This run uses the ASAP7 PDK with modified .lib files. The gates' delay, capacitance and power values were changed, so the results differ from those of the original ASAP7. The other PDK files (.lef, .gds, wire RC) are unchanged.

File: config.mk
export PLATFORM = asap7
export DESIGN_NAME = mem_stage_ctrl
export DESIGN_NICKNAME = d
export VERILOG_FILES = /design/src/rtl/mem_stage_ctrl.sv
export SDC_FILE = /design/constraint.sdc
export NUM_CORES = 1
export LEC_CHECK = 0
export ABC_AREA = 1
export BC_NLDM_LIB_FILES = /design/modified/asap7sc7p5t_AO_RVT_FF_nldm_211120.lib /design/modified/asap7sc7p5t_INVBUF_RVT_FF_nldm_220122.lib /design/modified/asap7sc7p5t_OA_RVT_FF_nldm_211120.lib /design/modified/asap7sc7p5t_SIMPLE_RVT_FF_nldm_211120.lib /design/modified/asap7sc7p5t_SEQ_RVT_FF_nldm_220123.lib
export BUFFER_PORTS_ARGS = -buffer_cell BUFx3_ASAP7_75t_R
export CAP_MARGIN = 20
export CORE_UTILIZATION = 32
export CORNER = BC
export CTS_BUF_LIST = BUFx4_ASAP7_75t_R
export DETAILED_ROUTE_END_ITERATION = 10
export PLACE_DENSITY = 0.51
export RECOVER_POWER = 100
export SLEW_MARGIN = 20
export SYNTH_ARGS = -nofsm -noshare
export SYNTH_HDL_FRONTEND = slang
export SYNTH_SLANG_ARGS = --single-unit
File: constraint.sdc
# times in ps, capacitances in fF
create_clock -name Clk -period 390 [get_ports Clk]
set_clock_uncertainty 20 [all_clocks]
set_input_delay 58.5 -clock Clk [delete_from_list [all_inputs] [get_ports Clk]]
set_output_delay 58.5 -clock Clk [all_outputs]
set_load 10 [all_outputs]
File: src/rtl/mem_stage_ctrl.sv
// +--------------------------------------------------------------------------+
// | Module  : mem_stage_ctrl                                                  |
// | Brief   : Load/store controller between the ALU stage and word-wide data  |
// |           memory (req/ack). Byte stores are done as read-modify-write.    |
// |           Optional macro MEM_ALIGN_CHECK_EN adds misaligned-word trapping.|
// | Revision: 1.0  initial release                                            |
// +--------------------------------------------------------------------------+
`default_nettype none

module mem_stage_ctrl #(
  parameter int unsigned ADDR_W        = 10,
  parameter logic        SIGN_EXT_BYTE = 1'b0
) (
  input  logic              Clk,
  input  logic              Reset,
  input  logic              Start,
  input  logic [31:0]       ALU_out,
  input  logic [31:0]       RF_B,
  input  logic              Mem_WrEn,
  input  logic              ByteOp,
  output logic              Busy,
  output logic              Done,
  output logic [31:0]       MEM_out,
  output logic              Mem_req,
  output logic              Mem_we,
  output logic [ADDR_W-1:0] Mem_addr,
  output logic [31:0]       Mem_wdata,
  input  logic              Mem_ack,
`ifdef MEM_ALIGN_CHECK_EN
  input  logic [31:0]       Mem_rdata,
  output logic              Misaligned
`else
  input  logic [31:0]       Mem_rdata
`endif
);

  localparam logic [1:0] S_IDLE = 2'd0;
  localparam logic [1:0] S_RD   = 2'd1;
  localparam logic [1:0] S_WR   = 2'd2;
  localparam logic [1:0] S_DONE = 2'd3;

  logic [1:0]        state_q, state_d;
  logic [ADDR_W+1:0] addr_q, addr_d;
  logic [31:0]       data_q, data_d;
  logic              store_q, store_d;
  logic              byte_q, byte_d;
  logic [31:0]       wdata_q, wdata_d;
  logic [31:0]       mem_out_q, mem_out_d;
`ifdef MEM_ALIGN_CHECK_EN
  logic              misaligned_q, misaligned_d;
`endif

  logic [7:0]  rd_lane;
  logic [31:0] load_word;
  logic [31:0] merge_word;

  // Upper address bits beyond the memory size are intentionally dropped.
  logic unused_alu_hi;
  assign unused_alu_hi = &{1'b0, ALU_out[31:ADDR_W+2]};

  // Lane select and read-modify-write merge, little-endian byte order.
  always_comb begin
    rd_lane    = Mem_rdata[8*addr_q[1:0] +: 8];
    merge_word = Mem_rdata;
    merge_word[8*addr_q[1:0] +: 8] = data_q[7:0];
    if (!byte_q) begin
      load_word = Mem_rdata;
    end else if (SIGN_EXT_BYTE) begin
      load_word = {{24{rd_lane[7]}}, rd_lane};
    end else begin
      load_word = {24'd0, rd_lane};
    end
  end

  always_comb begin
    state_d   = state_q;
    addr_d    = addr_q;
    data_d    = data_q;
    store_d   = store_q;
    byte_d    = byte_q;
    wdata_d   = wdata_q;
    mem_out_d = mem_out_q;
`ifdef MEM_ALIGN_CHECK_EN
    misaligned_d = misaligned_q;
`endif
    case (state_q)
      S_IDLE: begin
        if (Start) begin
          addr_d  = ALU_out[ADDR_W+1:0];
          data_d  = RF_B;
          store_d = Mem_WrEn;
          byte_d  = ByteOp;
`ifdef MEM_ALIGN_CHECK_EN
          if (!ByteOp && (ALU_out[1:0] != 2'b00)) begin
            state_d      = S_DONE;
            misaligned_d = 1'b1;
          end else
`endif
          if (Mem_WrEn && !ByteOp) begin
            state_d = S_WR;
            wdata_d = RF_B;
          end else begin
            state_d = S_RD;
          end
        end
      end
      S_RD: begin
        if (Mem_ack) begin
          if (store_q) begin
            wdata_d = merge_word;
            state_d = S_WR;
          end else begin
            mem_out_d = load_word;
            state_d   = S_DONE;
          end
        end
      end
      S_WR: begin
        if (Mem_ack) begin
          state_d = S_DONE;
        end
      end
      S_DONE: begin
        state_d = S_IDLE;
`ifdef MEM_ALIGN_CHECK_EN
        misaligned_d = 1'b0;
`endif
      end
      default: state_d = S_IDLE;
    endcase
  end

  always_ff @(posedge Clk) begin
    if (Reset) begin
      state_q   <= S_IDLE;
      addr_q    <= '0;
      data_q    <= '0;
      store_q   <= 1'b0;
      byte_q    <= 1'b0;
      wdata_q   <= '0;
      mem_out_q <= '0;
`ifdef MEM_ALIGN_CHECK_EN
      misaligned_q <= 1'b0;
`endif
    end else begin
      state_q   <= state_d;
      addr_q    <= addr_d;
      data_q    <= data_d;
      store_q   <= store_d;
      byte_q    <= byte_d;
      wdata_q   <= wdata_d;
      mem_out_q <= mem_out_d;
`ifdef MEM_ALIGN_CHECK_EN
      misaligned_q <= misaligned_d;
`endif
    end
  end

  assign Busy      = (state_q != S_IDLE);
  assign Done      = (state_q == S_DONE);
  assign Mem_req   = (state_q == S_RD) || (state_q == S_WR);
  assign Mem_we    = (state_q == S_WR);
  assign Mem_addr  = addr_q[ADDR_W+1:2];
  assign Mem_wdata = wdata_q;
  assign MEM_out   = mem_out_q;
`ifdef MEM_ALIGN_CHECK_EN
  assign Misaligned = misaligned_q;
`endif

endmodule

`default_nettype wire

File: asap7_excerpts/config.mk
# Excerpt of asap7/config.mk
# The design's config.mk overrides what is set with ?=.
export DONT_USE_CELLS          = *x1p*_ASAP7* *xp*_ASAP7*
export DONT_USE_CELLS          += SDF* ICG*
export PLACE_DENSITY ?= 0.60
export MIN_ROUTING_LAYER       ?= M2
export MIN_CLK_ROUTING_LAYER   ?= M4
export MAX_ROUTING_LAYER       ?= M7
File: asap7_excerpts/tech.lef
# Excerpt of asap7/lef/asap7_tech_1x_201209.lef
LAYER M2
  TYPE ROUTING ;
  DIRECTION HORIZONTAL ;
  WIDTH 0.018 ;
  PITCH 0.045 0.036 ;
END M2
LAYER M3
  TYPE ROUTING ;
  DIRECTION VERTICAL ;
  PITCH 0.036 ;
  WIDTH 0.018 ;
END M3
LAYER M4
  TYPE ROUTING ;
  DIRECTION HORIZONTAL ;
  PITCH 0.048 ;
  WIDTH 0.024 ;
END M4
LAYER M5
  TYPE ROUTING ;
  DIRECTION VERTICAL ;
  PITCH 0.048 ;
  WIDTH 0.024 ;
END M5
LAYER M6
  TYPE ROUTING ;
  DIRECTION HORIZONTAL ;
  PITCH 0.064 ;
  WIDTH 0.032 ;
END M6
LAYER M7
  TYPE ROUTING ;
  DIRECTION VERTICAL ;
  PITCH 0.064 ;
  WIDTH 0.032 ;
  TYPE ROUTING ;
  DIRECTION VERTICAL ;
END M7
# Excerpt of asap7/lef/asap7sc7p5t_28_R_1x_220121a.lef
SITE asap7sc7p5t
  CLASS CORE ;
  SIZE 0.054 BY 0.270 ;
END asap7sc7p5t
File: asap7_excerpts/setRC.tcl
# Excerpt of asap7/setRC.tcl
# kohm/um and fF/um, for estimates until the routed wires are extracted.
set_layer_rc -layer M2 -resistance 4.62311E-02 -capacitance 1.84542E-01
set_layer_rc -layer M3 -resistance 3.63251E-02 -capacitance 1.53955E-01
set_layer_rc -layer M4 -resistance 2.03083E-02 -capacitance 1.89434E-01
set_layer_rc -layer M5 -resistance 1.93005E-02 -capacitance 1.71593E-01
set_layer_rc -layer M6 -resistance 1.18619E-02 -capacitance 1.76146E-01
set_layer_rc -layer M7 -resistance 1.25311E-02 -capacitance 1.47030E-01
set_wire_rc -signal -resistance 3.23151E-02 -capacitance 1.73323E-01
set_wire_rc -clock -resistance 5.13971E-02 -capacitance 1.44549E-01
File: asap7_excerpts/modified/cells.lib
/* modified .lib (not the original values) */
/* An excerpt, not the whole library; the values are the modified ones that the flow read. It holds,
   for a selection of cell families, the type with the most instances after synthesis of the first
   run. Some cells of the worst setup path after synthesis of the first run are included. Some of
   that path's arcs have their delay table, with only the index points near the path's slews and
   loads. The other tables are samples, cut to their first index points. All files have the units
   and conditions of the first. Other cells, attributes and tables are omitted. */
/* /design/modified/asap7sc7p5t_AO_RVT_FF_nldm_211120.lib (modified) */
library (asap7sc7p5t_AO_RVT_FF_nldm_211120) {
  delay_model : table_lookup;
  capacitive_load_unit (1,ff);
  leakage_power_unit : "1pW";
  time_unit : "1ps";
  voltage_unit : "1V";
  nom_voltage : 0.77;
  lu_table_template (delay_template_7x7_x1) {
    variable_1 : input_net_transition;
    variable_2 : total_output_net_capacitance;
  }
  cell (AOI21x1_ASAP7_75t_R) {
    area : 0.11664;
    leakage_power () {
      value : 92.1036;
    }
    pin (Y) {
      direction : output;
      function : "(!A1 * !B) + (!A2 * !B)";
      timing () {
        related_pin : "A1";
        timing_sense : negative_unate;
        timing_type : combinational;
        cell_rise (delay_template_7x7_x1) {
          index_1 ("5, 10, 20");
          index_2 ("0.36, 0.72");
          values ( \
            "8.11667, 9.52594", \
            "9.39536, 10.962", \
            "11.1448, 12.9488" \
          );
        }
      }
    }
    pin (A1) {
      direction : input;
      capacitance : 1.57453;
      rise_capacitance : 1.55357;
      fall_capacitance : 1.57453;
    }
    pin (A2) {
      direction : input;
      capacitance : 1.38401;
      rise_capacitance : 1.38283;
      fall_capacitance : 1.38401;
    }
    pin (B) {
      direction : input;
      capacitance : 1.57686;
      rise_capacitance : 1.57686;
      fall_capacitance : 1.5737;
    }
  }
}
/* /design/modified/asap7sc7p5t_INVBUF_RVT_FF_nldm_220122.lib (modified) */
library (asap7sc7p5t_INVBUF_RVT_FF_nldm_211120) {
  lu_table_template (delay_template_7x7_x1) {
    variable_1 : input_net_transition;
    variable_2 : total_output_net_capacitance;
  }
  cell (BUFx2_ASAP7_75t_R) {
    area : 0.0729;
    leakage_power () {
      value : 80.0203;
    }
    pin (Y) {
      direction : output;
      function : "A";
    }
    pin (A) {
      direction : input;
      capacitance : 0.69245;
      rise_capacitance : 0.69245;
      fall_capacitance : 0.692047;
    }
  }
  cell (BUFx3_ASAP7_75t_R) {
    area : 0.08748;
    pin (Y) {
      direction : output;
      function : "A";
      timing () {
        related_pin : "A";
        timing_sense : positive_unate;
        timing_type : combinational;
        cell_fall (delay_template_7x7_x1) {
          index_1 ("5, 10, 20");
          index_2 ("11.52, 23.04");
          values ( \
            "22.3648, 31.8948", \
            "24.0555, 33.5999", \
            "27.3088, 36.8456" \
          );
        }
      }
    }
    pin (A) {
      direction : input;
      capacitance : 0.832216;
      rise_capacitance : 0.832039;
      fall_capacitance : 0.832216;
    }
  }
  cell (INVx1_ASAP7_75t_R) {
    area : 0.04374;
    leakage_power () {
      value : 39.4656;
    }
    pin (Y) {
      direction : output;
      function : "!A";
    }
    pin (A) {
      direction : input;
      capacitance : 0.847808;
      rise_capacitance : 0.847761;
      fall_capacitance : 0.847808;
    }
  }
  cell (INVx2_ASAP7_75t_R) {
    area : 0.05832;
    pin (Y) {
      direction : output;
      function : "!A";
      timing () {
        related_pin : "A";
        timing_sense : negative_unate;
        timing_type : combinational;
        cell_rise (delay_template_7x7_x1) {
          index_1 ("20, 40, 80");
          index_2 ("1.44, 2.88");
          values ( \
            "9.08485, 12.3892", \
            "12.0758, 16.4462", \
            "16.2168, 22.1806" \
          );
        }
      }
    }
    pin (A) {
      direction : input;
      capacitance : 1.63736;
      rise_capacitance : 1.63617;
      fall_capacitance : 1.63736;
    }
  }
}
/* /design/modified/asap7sc7p5t_OA_RVT_FF_nldm_211120.lib (modified) */
library (asap7sc7p5t_OA_RVT_FF_nldm_211120) {
  lu_table_template (delay_template_7x7_x1) {
    variable_1 : input_net_transition;
    variable_2 : total_output_net_capacitance;
  }
  power_lut_template (power_template_7x7_x1) {
    variable_1 : input_transition_time;
    variable_2 : total_output_net_capacitance;
  }
  cell (OAI21x1_ASAP7_75t_R) {
    area : 0.11664;
    leakage_power () {
      value : 65.018;
    }
    pin (Y) {
      direction : output;
      function : "(!A1 * !A2) + (!B)";
      timing () {
        related_pin : "A1";
        timing_sense : negative_unate;
        timing_type : combinational;
        cell_rise (delay_template_7x7_x1) {
          index_1 ("5, 10");
          index_2 ("0.72, 1.44, 2.88");
          values ( \
            "9.53012, 11.925, 16.5587", \
            "11.4119, 13.7692, 18.4171" \
          );
        }
      }
      internal_power () {
        related_pin : "B";
        when : "(!A1 * A2)";
        rise_power (power_template_7x7_x1) {
          index_1 ("5, 10, 20");
          index_2 ("0.72, 1.44");
          values ( \
            "0.322798, 0.32904", \
            "0.31532, 0.319087", \
            "0.31541, 0.318268" \
          );
        }
      }
    }
    pin (A1) {
      direction : input;
      capacitance : 1.5614;
      rise_capacitance : 1.5614;
      fall_capacitance : 1.5434;
    }
    pin (A2) {
      direction : input;
      capacitance : 1.35944;
      rise_capacitance : 1.35779;
      fall_capacitance : 1.35944;
    }
    pin (B) {
      direction : input;
      capacitance : 1.7374;
      rise_capacitance : 1.73662;
      fall_capacitance : 1.7374;
    }
  }
}
/* /design/modified/asap7sc7p5t_SIMPLE_RVT_FF_nldm_211120.lib (modified) */
library (asap7sc7p5t_SIMPLE_RVT_FF_nldm_250407) {
  lu_table_template (delay_template_7x7) {
    variable_1 : input_net_transition;
    variable_2 : total_output_net_capacitance;
  }
  power_lut_template (power_template_7x7) {
    variable_1 : input_transition_time;
    variable_2 : total_output_net_capacitance;
  }
  cell (NAND2x1_ASAP7_75t_R) {
    area : 0.08748;
    cell_leakage_power : 70.8321;
    leakage_power () {
      value : 70.8321;
    }
    pin (Y) {
      direction : output;
      function : "(!A) + (!B)";
      internal_power () {
        related_pin : "B";
        rise_power (power_template_7x7) {
          index_1 ("5, 10, 20");
          index_2 ("0.72, 1.44");
          values ( \
            "0.157985, 0.172729", \
            "0.144092, 0.156883", \
            "0.13918, 0.146832" \
          );
        }
      }
    }
    pin (A) {
      direction : input;
      capacitance : 1.34872;
      rise_capacitance : 1.34872;
      fall_capacitance : 1.30664;
    }
    pin (B) {
      direction : input;
      capacitance : 1.35069;
      rise_capacitance : 1.34868;
      fall_capacitance : 1.35069;
    }
  }
  cell (NAND2x2_ASAP7_75t_R) {
    area : 0.1458;
    pin (Y) {
      direction : output;
      function : "(!A) + (!B)";
      timing () {
        related_pin : "A";
        timing_sense : negative_unate;
        timing_type : combinational;
        cell_rise (delay_template_7x7) {
          index_1 ("20, 40");
          index_2 ("11.52, 23.04");
          values ( \
            "29.6968, 46.8764", \
            "37.539, 54.7456" \
          );
        }
      }
      timing () {
        related_pin : "B";
        timing_sense : negative_unate;
        timing_type : combinational;
        cell_fall (delay_template_7x7) {
          index_1 ("10, 20, 40, 80");
          index_2 ("5.76, 11.52, 23.04");
          values ( \
            "12.5705, 19.1653, 32.2663", \
            "15.6622, 22.5997, 35.7323", \
            "19.6897, 28.625, 42.6516", \
            "24.4144, 36.3158, 54.5408" \
          );
        }
      }
    }
    pin (A) {
      direction : input;
      capacitance : 2.62386;
      rise_capacitance : 2.62386;
      fall_capacitance : 2.54524;
    }
    pin (B) {
      direction : input;
      capacitance : 2.7772;
      rise_capacitance : 2.77244;
      fall_capacitance : 2.7772;
    }
  }
  cell (NOR2x1_ASAP7_75t_R) {
    area : 0.08748;
    cell_leakage_power : 47.2491;
    leakage_power () {
      value : 47.2491;
    }
    pin (Y) {
      direction : output;
      function : "(!A * !B)";
      timing () {
        related_pin : "B";
        timing_sense : negative_unate;
        timing_type : combinational;
        cell_rise (delay_template_7x7) {
          index_1 ("10, 20");
          index_2 ("1.44, 2.88, 5.76");
          values ( \
            "11.9762, 16.822, 26.2917", \
            "15.1162, 20.7879, 30.3045" \
          );
        }
      }
    }
    pin (A) {
      direction : input;
      capacitance : 1.63416;
      rise_capacitance : 1.57913;
      fall_capacitance : 1.63416;
    }
    pin (B) {
      direction : input;
      capacitance : 1.65629;
      rise_capacitance : 1.65629;
      fall_capacitance : 1.65335;
    }
  }
  cell (OR2x2_ASAP7_75t_R) {
    area : 0.08748;
    cell_leakage_power : 122.819;
    leakage_power () {
      value : 122.819;
    }
    pin (Y) {
      direction : output;
      function : "(A) + (B)";
      timing () {
        related_pin : "A";
        timing_sense : positive_unate;
        timing_type : combinational;
        cell_rise (delay_template_7x7) {
          index_1 ("5, 10, 20");
          index_2 ("1.44, 2.88");
          values ( \
            "20.14, 23.461", \
            "22.3406, 25.653", \
            "26.4881, 29.8004" \
          );
        }
      }
    }
    pin (A) {
      direction : input;
      capacitance : 0.815249;
      rise_capacitance : 0.797346;
      fall_capacitance : 0.815249;
    }
    pin (B) {
      direction : input;
      capacitance : 0.8123;
      rise_capacitance : 0.8123;
      fall_capacitance : 0.811489;
    }
  }
}
/* /design/modified/asap7sc7p5t_SEQ_RVT_FF_nldm_220123.lib (modified) */
library (asap7sc7p5t_SEQ_RVT_FF_nldm_220123) {
  lu_table_template (delay_template_7x7) {
    variable_1 : input_net_transition;
    variable_2 : total_output_net_capacitance;
  }
  power_lut_template (passive_power_template_7x1) {
    variable_1 : input_transition_time;
  }
  cell (DFFHQNx1_ASAP7_75t_R) {
    area : 0.2916;
    leakage_power () {
      value : 185.359;
    }
    pin (QN) {
      direction : output;
      function : "IQN";
      timing () {
        related_pin : "CLK";
        timing_sense : non_unate;
        timing_type : rising_edge;
        cell_fall (delay_template_7x7) {
          index_1 ("5, 10");
          index_2 ("0.72, 1.44");
          values ( \
            "40.2762, 44.7362", \
            "42.1825, 46.6464" \
          );
        }
      }
    }
    pin (CLK) {
      direction : input;
      capacitance : 0.668173;
      rise_capacitance : 0.662335;
      fall_capacitance : 0.668173;
      internal_power () {
        when : "(!D * !QN)";
        fall_power (passive_power_template_7x1) {
          index_1 ("5, 10");
          values ( \
            "0.686142, 0.680603" \
          );
        }
      }
    }
    pin (D) {
      direction : input;
      capacitance : 0.795328;
      rise_capacitance : 0.795328;
      fall_capacitance : 0.792648;
    }
    ff (IQN,IQNN) {
      clocked_on : "CLK";
      next_state : "!D";
    }
  }
}
# results with the modified .lib
[Use of the excerpt's cells after synthesis of the first run]
Cells by type
  NAND2x1: number 203, total area 17.758 um^2
  INVx1: number 137, total area 5.992 um^2
  NOR2x1: number 106, total area 9.273 um^2
  OAI21x1: number 105, total area 12.247 um^2
  DFFHQNx1: number 88, total area 25.661 um^2
  BUFx2: number 49, total area 3.572 um^2
  AOI21x1: number 35, total area 4.082 um^2
  BUFx3: number 8, total area 0.700 um^2
  INVx2: number 7, total area 0.408 um^2
  NAND2x2: number 4, total area 0.583 um^2
  OR2x2: number 1, total area 0.087 um^2
  other types (11): number 81, total area 11.183 um^2
  all cells: number 824, total area 91.548 um^2

[Slew, load and delay along the worst setup path after synthesis of the first run]
Ideal clock, no wire load.
Launch
  kind: reg2reg
  launch clock arrival: 0.0 ps
Arcs
  DFFHQNx1: pins CLK->QN, transitions rise->fall, input slew 0.0 ps, output load 0.83 fF, arc delay 39.1 ps, arrival at the output 39.1 ps
  BUFx3: pins A->Y, transitions fall->fall, input slew 17.0 ps, output load 11.96 fF, arc delay 26.7 ps, arrival at the output 65.7 ps
  NAND2x2: pins A->Y, transitions fall->rise, input slew 23.9 ps, output load 11.64 fF, arc delay 31.4 ps, arrival at the output 97.1 ps
  INVx2: pins A->Y, transitions rise->fall, input slew 46.8 ps, output load 2.70 fF, arc delay 14.0 ps, arrival at the output 111.1 ps
  NAND2x1: pins B->Y, transitions fall->rise, input slew 17.7 ps, output load 5.79 fF, arc delay 27.2 ps, arrival at the output 138.3 ps
  NAND2x2: pins B->Y, transitions rise->fall, input slew 44.3 ps, output load 6.43 fF, arc delay 21.3 ps, arrival at the output 159.6 ps
  INVx2: pins A->Y, transitions fall->rise, input slew 28.5 ps, output load 2.77 fF, arc delay 13.8 ps, arrival at the output 173.4 ps
  NAND2x2: pins B->Y, transitions rise->fall, input slew 16.6 ps, output load 8.09 fF, arc delay 17.4 ps, arrival at the output 190.8 ps
  BUFx6f: pins A->Y, transitions fall->fall, input slew 25.6 ps, output load 16.53 fF, arc delay 25.4 ps, arrival at the output 216.3 ps
  NOR2x1: pins B->Y, transitions fall->rise, input slew 18.8 ps, output load 1.66 fF, arc delay 15.6 ps, arrival at the output 231.8 ps
  NOR2x1: pins B->Y, transitions rise->fall, input slew 20.3 ps, output load 0.79 fF, arc delay 11.6 ps, arrival at the output 243.4 ps
End of the path
  data arrival time: 243.4 ps
  required time: 354.8 ps
  slack: 111.5 ps

# results with the modified .lib
==> qor.txt, run 1 <==
outcome = completed
Net Sw Frac = 59.2%
vias in the first global route = 6326
Area Overhead vs Synth = 15.9%
antenna cells = 0
Slew Limit Headroom = 45.1%
Routed Antenna Nets = 0
pre-CTS setup slack = 48.7 ps
CP cell instances = BUFx2 > INVx1 > AOI21x1 > NAND2x2 > INVx1 > NAND2x2 > BUFx6f > NOR2x1 > NOR2x1
Setup crit start kind = flip-flop
H-Tree Depth = 3
Rows = 62
Clock Tree Buf Depth = 2
most common cell in the synthesized netlist = NAND2x1
Post-route DRC = 0
die height = 18.9 um
Worst EP arrival = 379 ps
Initial Util = 32.5%
final instance area = 106 um2
most used flip-flop cell after synthesis = DFFHQNx1
core footprint = 282 um2
type of element capturing the critical path = flip-flop
GRT overflow = 0
Synthesized Nets = 926
Crit Path Max Fanout = 32
CP required = 411 ps
Mapped Cells = 824
period utilization = 91.9%
fin crit period = 358 ps
Avg Inst Size Synth = 0.111 um2
Slew @ Worst Pin = 176 ps
total power = 1.81 mW
slowest stage delay, CP = 73 ps
final wirelength = 2.17 mm
Total GRT Usage = 7.45%
clock share of power = 11.5%
internal power = 0.738 mW
first-pass detailed-route iteration total = 4
Final Util = 37.6%
final setup fails = 0
Max Cap Viol = 0
Setup TNS = 0 ps
WS Path Type = reg -> reg
Initial DRC Count = 64
multi-input logic area = 53.2 um2
synth cell count leaders = NAND2x1 (203), INVx1 (137), NOR2x1 (106), OAI21x1 (105), DFFHQNx1 (88)
Skew-Pair Late Insertion Delay = 56 ps
placed cell areas = 106 um2
Logic pwr share = 58.8%
Filler cells = 1546
Hold WC Path Type = in -> reg
Die X = 18.9 um
RSZ-0062 raised after global routing = false
asr flop ratio synth = 0%
top cells by area, synth = DFFHQNx1 (28%), NAND2x1 (19%), OAI21x1 (13%)
Post-CTS Setup Inserts = 0
IO Count = 180
fmax = 2.79 GHz
#FFs+latches synth = 88
fin. max-slew vios = 0
switching power = 1.07 mW
fin nets = 1054
share of total power in sequential cells = 29.8%
drt wl/cell = 2.01 um
global-route wire length before repair = 3.34 mm
post-synthesis cell area = 91.5 um2
Die ar. = 358 um2
Reg area = 25.7 um2
Detailed Place HPWL = 1.73 mm
area share of the largest cell type after synthesis = 28.0%
Inst Count DP = 1062
setup ws final = 31.7 ps
root buf cell = BUFx4
Power Dens Cells = 17000 mW/mm2
Synth area leader = DFFHQNx1
worst hold slack = 2.22 ps
leakage dissipation = 62.7 nW
routability congestion estimate = 0.557
fin cells = 1081
Crit-path slowest cell = DFFHQNx1
Final Hold Fails = 0
post-synthesis cell type count = 22
share of layout cells above drive strength 1 = 26.2%
Peak VDD IR = 3.36 mV
Clock Sinks = 88
Seq/Total Area, Yosys = 28.0%
number of synthesis warnings = 1
clock buffer count from CTS = 9
port bufs = 159
vias per inst = 6.07
clk slew on worst S/H paths = 26 ps
largest net degree at the start of global routing = 37
CTS tree = built
Vias = 6566
final timing paths:
check | startpoint | to | slack [ps] | cells after the start
setup / recovery | state_q[1] | Mem_wdata[27] | 32 | 9
hold / removal | ALU_out[4] | addr_q[4] | 2 | 2
setup reg to reg | state_q[1] | Mem_wdata[27] | 32 | 9
hold reg to reg | MEM_out[11] | MEM_out[11] | 44 | 3
logic make-up (layout without fill, tap and decap cells):
| logic type | Yosys count | count (layout) | synth area share [%] |
|---|---|---|---|
| buffers and inverters | 216 | 349 | 14.0 |
| AO/OA/AOI/OAI | 177 | 177 | 22.6 |
| flip-flops | 88 | 88 | 28.0 |
| AND/OR/NAND/NOR | 343 | 343 | 35.3 |
what timing repair did:
| item | CTS | global route |
|---|---|---|
| gates resized for setup | 0 | 0 |
| hold buffers | 1 | 2 |
| endpoints found under the hold margin | 2 | 2 |
cell type report:
| type | count | share of cell area [%] |
|---|---|---|
| clock buffers | 11 | 1.06 |
| clock inverters | 5 | 0.302 |
| repair buffers | 187 | 14.7 |
| well taps | 124 | 3.41 |
| flip-flops and latches | 88 | 24.2 |
| multi-input cells | 520 | 50.1 |
| inverters | 146 | 6.14 |
metal layers:
metal,up-vias,routed length (um),global-route usage (%)
M5,0,81,2.28
M2,3465,887,16.3
M1,2749,-,-
M6,0,0,0
M7,-,0,0
M3,265,1010,14.3
M4,87,188,3.63
flip-flops by register name, summed over array words and instances (netlist names):
signal     cells
store_q        1
addr_q        12
byte_q         1
MEM_out       32
state_q        2
Mem_wdata     32
data_q         8
critical path, delay by kind of cell, from the launching register on:
family / cells / cell delay [ps]
flip-flops: 1 / 73
AND/OR/NAND/NOR: 4 / 87
AO/OA/AOI/OAI: 1 / 24
buffers and inverters: 4 / 113
power by group through the flow:
stage,clock [mW],combinational [mW],sequential [mW]
global placement,0,1.10,0.553
floorplan,0,0.964,0.517
global route,0.222,1.11,0.544
detailed placement,0,1.10,0.553
finish,0.207,1.06,0.538
CTS,0.213,1.10,0.539
cells in the final DEF, fill, tap and decap left out, drive strengths merged:
cell type,synthesis,final
AOI21,35,35
BUF,70,198
DFFHQN,88,88
INV,146,151
NAND2,207,207
NAND3,27,27
NOR2,107,107
NOR3,1,1
OA21,8,8
OA211,22,22
OAI21,105,105
OAI22,7,7
OR2,1,1
Power figures use the tool's default switching activity.
==> run 2, diff against run 1 <==
--- a/config.mk
+++ b/config.mk
@@ -5,7 +5,6 @@
 export SDC_FILE = /design/constraint.sdc
 export NUM_CORES = 1
 export LEC_CHECK = 0
-export ABC_AREA = 1
 export BC_NLDM_LIB_FILES = /design/modified/asap7sc7p5t_AO_RVT_FF_nldm_211120.lib /design/modified/asap7sc7p5t_INVBUF_RVT_FF_nldm_220122.lib /design/modified/asap7sc7p5t_OA_RVT_FF_nldm_211120.lib /design/modified/asap7sc7p5t_SIMPLE_RVT_FF_nldm_211120.lib /design/modified/asap7sc7p5t_SEQ_RVT_FF_nldm_220123.lib
 export BUFFER_PORTS_ARGS = -buffer_cell BUFx3_ASAP7_75t_R
 export CAP_MARGIN = 20
@@ -13,7 +12,8 @@
 export CORNER = BC
 export CTS_BUF_LIST = BUFx4_ASAP7_75t_R
 export DETAILED_ROUTE_END_ITERATION = 10
-export PLACE_DENSITY = 0.51
+export GPL_ROUTABILITY_DRIVEN = 0
+export PLACE_DENSITY = 0.53
 export RECOVER_POWER = 100
 export SLEW_MARGIN = 20
 export SYNTH_ARGS = -nofsm -noshare
# results with the modified .lib
==> qor.txt, run 2 <==
Skew-Pair Late Insertion Delay = 56 ps (about the same)
Setup TNS = 0 ps (unchanged)
Worst EP arrival = 291 ps (-89 ps)
#FFs+latches synth = 88 (unchanged)
most used flip-flop cell after synthesis = DFFHQNx1
asr flop ratio synth = 0% (unchanged)
vias in the first global route = 5293 (-16%)
fmax = 2.71 GHz (-3.0%)
core footprint = 206 um2 (-27%)
antenna cells = 0 (unchanged)
period utilization = 94.7% (+2.8 points)
Routed Antenna Nets = 0 (unchanged)
top cells by area, synth = DFFHQNx1 (38%), OA211x2 (11%), INVx1 (8.6%)
GRT overflow = 0 (unchanged)
fin nets = 827 (-22%)
fin crit period = 369 ps (+11.0 ps)
H-Tree Depth = 3 (unchanged)
root buf cell = BUFx4
Mapped Cells = 586 (-29%)
Die ar. = 272 um2 (-24%)
CTS tree = built
Slew Limit Headroom = 44.5% (-0.60 points)
largest net degree at the start of global routing = 56 (+51%)
clock buffer count from CTS = 9 (unchanged)
Area Overhead vs Synth = 22.2%
fin. max-slew vios = 0 (unchanged)
die height = 16.5 um (-13%)
Inst Count DP = 810 (-24%)
Crit Path Max Fanout = 33 (+3.1%)
Final Hold Fails = 0 (unchanged)
share of layout cells above drive strength 1 = 45.9% (+20 points)
Clock Sinks = 88 (unchanged)
post-synthesis cell type count = 21 (-4.5%)
drt wl/cell = 2.28 um (+13%)
synth cell count leaders = INVx1 (132), DFFHQNx1 (88), OA211x2 (65), BUFx2 (49), AO21x1 (43)
Slew @ Worst Pin = 178 ps (+1.93 ps)
leakage dissipation = 55.3 nW (-12%)
Post-CTS Setup Inserts = 0 (unchanged)
Initial Util = 32.5% (+0.082 points)
port bufs = 159 (unchanged)
Max Cap Viol = 0 (unchanged)
CP required = 312 ps (-100 ps)
Power Dens Cells = 11300 mW/mm2 (-34%)
post-synthesis cell area = 67.1 um2 (-27%)
type of element capturing the critical path = output pin
WS Path Type = reg -> out
first-pass detailed-route iteration total = 4 (unchanged)
area share of the largest cell type after synthesis = 38.2% (+10 points)
Synthesized Nets = 688 (-26%)
Total GRT Usage = 8.40% (+0.95 points)
Setup crit start kind = flip-flop
Hold WC Path Type = in -> reg
number of synthesis warnings = 1 (unchanged)
Seq/Total Area, Yosys = 38.2% (+10 points)
RSZ-0062 raised after global routing = false
Initial DRC Count = 143 (+120%)
vias per inst = 6.80 (+12%)
most common cell after layout, fill and taps aside = INVx1
Die X = 16.5 um (-13%)
Synth area leader = DFFHQNx1
Detailed Place HPWL = 1.43 mm (-17%)
most frequent cells in the layout = INVx1 (132), BUFx2 (92), BUFx3 (92)
Post-route DRC = 0 (unchanged)
clk slew on worst S/H paths = 27 ps (about the same)
Peak VDD IR = 2.50 mV (-26%)
final setup fails = 0 (unchanged)
global-route wire length before repair = 2.78 mm (-17%)
Avg Inst Size Synth = 0.115 um2 (+3.1%)
Vias = 5686 (-13%)
IO Count = 180 (unchanged)
Clock Tree Buf Depth = 2 (unchanged)
Rows = 53 (-15%)
final wirelength = 1.90 mm (-12%)
fin cells = 836 (-23%)
most common cell in the synthesized netlist = INVx1
outcome = completed
run 2: cell count changes in the layout (fill, tap and decap cells not counted), sizes merged, moves of 39 or more:
cell | previous run | this run
NAND2 | 207 | 40
OAI21 | 105 | 0
NOR2 | 107 | 3
AO21 | 0 | 43
OA211 | 22 | 65
AND2 | 0 | 39
run 2: repair_timing:
item | CTS | global route
endpoints found under the hold margin | 0 | 10
hold buffers | 0 | 10
resized for setup | 0 | 1
endpoints found under the setup margin | 0 | 1
run 2: worst max-delay path: stages, from the launching register on:
cell      delay, ps
DFFHQNx2         67
INVx3            24
AND2x2           50
BUFx3            31
OR2x2            37
BUFx3            23
run 2: metal layers:
layer	wire [um]	up-vias	part of all wire, %	GRT usage [%]
M1	-	2230	-	-
M2	738	2948	39	18.3
M3	850	414	45	16.0
M4	227	94	12	3.99
M5	86	0	4.5	2.99
M6	0	0	0	0
M7	0	-	0	0
run 2: cells by family after synthesis:
kind of cell | after synthesis | share of synthesized area, %
and+or+nand+nor | 127 | 16.8
AOI/OAI and AO/OA | 182 | 29.7
DFF | 88 | 38.2
buffers and inverters | 189 | 15.3
run 2: final cells by class:
| cell class | instances | area, um2 |
|---|---|---|
| clock buffer | 9 | 0.919 |
| multi-input combinational | 309 | 31.2 |
| sequential | 88 | 25.7 |
| inverter | 133 | 5.85 |
| timing repair buffer | 184 | 14.8 |
| fill | 1094 | 124 |
| tap | 106 | 3.09 |
| clock inverter | 7 | 0.598 |
run 2: power by group:
| group | internal, mW | total, mW | switching (mW) | leakage (nW) |
|---|---|---|---|---|
| Combinational | 0.106 | 0.330 | 0.223 | 36.4 |
| Sequential | 0.361 | 0.386 | 0.0246 | 17.7 |
| Clock | 0.0552 | 0.213 | 0.158 | 1.16 |
| Total | 0.522 | 0.928 | 0.406 | 55.3 |
run 2: worst paths after layout:
path	from	to	slack (ps)	cells past startpoint
worst min register to register	Mem_wdata[19]	Mem_wdata[19]	40	2
worst max-delay path	state_q[0]	Mem_req	21	5
worst max register to register	state_q[0]	Mem_wdata[3]	29	6
worst min-delay path	ALU_out[1]	addr_q[1]	4	2
run 2: per-stage QoR:
stage / utilization (%) / worst slack, ps / total power [mW] / area (um2) / hold slack [ps]
after detailed placement: 39.3 / 37.1 / 0.734 / 81.0 / 39.5
after global placement: 39.3 / 41.0 / 0.733 / 81.0 / 39.4
final: 39.8 / 20.7 / 0.928 / 82.0 / 4.06
after global routing: 39.8 / 8.41 / 0.956 / 82.0 / 0.723
after floorplan: - / 86.3 / 0.659 / 67.1 / 49.4
after CTS: 40.0 / 6.62 / 0.940 / 82.6 / 0.346
==> run 3, diff against run 2 <==
--- a/config.mk
+++ b/config.mk
@@ -8,12 +8,12 @@
 export BC_NLDM_LIB_FILES = /design/modified/asap7sc7p5t_AO_RVT_FF_nldm_211120.lib /design/modified/asap7sc7p5t_INVBUF_RVT_FF_nldm_220122.lib /design/modified/asap7sc7p5t_OA_RVT_FF_nldm_211120.lib /design/modified/asap7sc7p5t_SIMPLE_RVT_FF_nldm_211120.lib /design/modified/asap7sc7p5t_SEQ_RVT_FF_nldm_220123.lib
 export BUFFER_PORTS_ARGS = -buffer_cell BUFx3_ASAP7_75t_R
 export CAP_MARGIN = 20
-export CORE_UTILIZATION = 32
+export CORE_UTILIZATION = 45
 export CORNER = BC
 export CTS_BUF_LIST = BUFx4_ASAP7_75t_R
 export DETAILED_ROUTE_END_ITERATION = 10
 export GPL_ROUTABILITY_DRIVEN = 0
-export PLACE_DENSITY = 0.53
+export PLACE_DENSITY = 0.7
 export RECOVER_POWER = 100
 export SLEW_MARGIN = 20
 export SYNTH_ARGS = -nofsm -noshare
# results with the modified .lib
==> qor.txt, run 3 (synthesis results as in run 2) <==
most frequent CP cell = BUFx3
H-Tree Depth = 3 (unchanged)
global-route wire length before repair = 2.55 mm (-8.1%)
Routed Antenna Nets = 0 (unchanged)
min-delay src = ALU_out[11]
clk slew on worst S/H paths = 25 ps (-2 ps)
r2r startpoint = state_q[1]
fin. max-slew vios = 0 (unchanged)
Setup TNS = 0 ps (unchanged)
post-cts resize count = 0 (unchanged)
Clock Tree Buf Depth = 2 (unchanged)
root buf cell = BUFx4
Worst EP arrival = 283 ps (-8 ps)
pre-CTS setup slack = 56.4 ps (+19.3 ps)
Clock Sinks = 88 (unchanged)
Hold WC Path Type = in -> reg
Setup crit start kind = flip-flop
largest net degree at the start of global routing = 56 (unchanged)
M3 global-route usage = 18.3% (+2.4 points)
Crit Path Max Fanout = 33 (unchanged)
period utilization = 92.6% (-2.1 points)
Peak VDD IR = 2.78 mV (+11%)
Inst Count DP = 792 (-2.2%)
Post-route DRC = 0 (unchanged)
Crit-path slowest cell = DFFHQNx1
Die X = 14.2 um (-14%)
WP buf/inv = 2 (-1)
die height = 14.2 um (-14%)
Detailed Place HPWL = 1.28 mm (-11%)
M4 Track Usage GR = 3.93% (-0.058 points)
reg2reg setup slack = 51 ps (+22 ps)
cell family with most CP delay = simple AND/OR/NAND/NOR gates
critical path depth = 4 (-1)
Reg2Reg Depth = 5 (-1)
Final Hold Fails = 0 (unchanged)
GRT overflow = 0 (unchanged)
outcome = completed
Power Dens Cells = 11200 mW/mm2 (-0.78%)
CTS tree = built
first-pass detailed-route iteration total = 4 (unchanged)
fin nets = 819 (-0.97%)
Slew Limit Headroom = 55.6% (+11 points)
most frequent cells in the layout = INVx1 (132), BUFx3 (93), DFFHQNx1 (88)
M2 Use GR = 22.9% (+4.5 points)
WS Path Type = reg -> out
final wirelength = 1.68 mm (-12%)
Max Cap Viol = 0 (unchanged)
port bufs = 159 (unchanged)
fmax = 2.77 GHz (+2.2%)
fin crit period = 361 ps (-8.05 ps)
Reg-to-Reg End = MEM_out[26]
slowest stage delay, CP = 76 ps (+9 ps)
Vias = 5602 (-1.5%)
Total GRT Usage = 10.2% (+1.8 points)
final setup fails = 0 (unchanged)
CP cell instances = AND2x2 > BUFx3 > OR2x2 > BUFx3
vias in the first global route = 5168 (-2.4%)
most common cell after layout, fill and taps aside = INVx1
busiest grt layer = M2
Worst Setup SP = state_q[1]
share of layout cells above drive strength 1 = 45.2% (-0.74 points)
total power = 0.908 mW (-2.2%)
Area Overhead vs Synth = 20.5%
Initial Util = 46.5% (+14 points)
fin cells = 810 (-3.1%)
setup ws final = 28.8 ps (+8.05 ps)
Initial DRC Count = 161 (+13%)
CP endpoint = Mem_req
vias per inst = 6.92 (+1.7%)
drt wl/cell = 2.07 um (-8.9%)
Die ar. = 202 um2 (-26%)
CP required = 312 ps (about the same)
IO Count = 180 (unchanged)
leakage dissipation = 54.9 nW (-0.66%)
antenna cells = 0 (unchanged)
clock buffer count from CTS = 9 (unchanged)
core footprint = 144 um2 (-30%)
Skew-Pair Late Insertion Delay = 55 ps (about the same)
Rows = 44 (-17%)
Slew @ Worst Pin = 142 ps (-35.5 ps)
RSZ-0062 raised after global routing = false
type of element capturing the critical path = output pin
## run 3: how the worst min path moves through the flow
stage	endpoint	slack (ps)	cells after the start
2_1_floorplan	state_q[1]	49	2
3_3_place_gp	Mem_wdata[11]	39	2
3_5_place_dp	Mem_wdata[11]	39	2
4_1_cts	addr_q[11]	2	2
5_1_grt	addr_q[4]	0.08	2
6_report	addr_q[11]	4	2
## run 3: where the power goes
group,internal (mW),leakage [nW],total [mW],switching (mW)
logic,0.104,36.2,0.325,0.220
registers,0.361,17.7,0.384,0.0228
clock network,0.0526,1.02,0.200,0.147
## run 3: metal layers
metal	routed length (um)	vias to the layer above
M4	193	98
M5	101	0
M6	0	0
M7	0	-
M2	642	2890
M3	739	400
M1	-	2214
## run 3: cell type report
class,instances,area [um2]
clock buffers,9,0.919
clock inverters,7,0.496
fillers,831,63.5
inverters,133,5.85
multi-input cells,309,31.2
flip-flops and latches,88,25.7
well taps,88,2.57
repair buffers,176,14.2
## run 3: through the flow
step	util (%)	instance area, um2	hold slack, ps
finish	56.0	80.9	3.74
global route	56.0	80.9	0.0773
CTS	56.8	82.0	1.68
detailed placement	55.8	80.6	39.5
global placement	55.8	80.6	39.3
floorplan	-	67.1	49.4
## run 3: repair_timing
action	CTS	global route
hold endpoints to repair	0	2
hold buffers	0	2
setup buffers	0	0
## run 3: worst register-to-register path: stages (launching register included)
cell,delay (ps)
DFFHQNx1,78
AND2x2,53
AND3x2,43
BUFx2,50
AND3x1,59
OA21x2,25
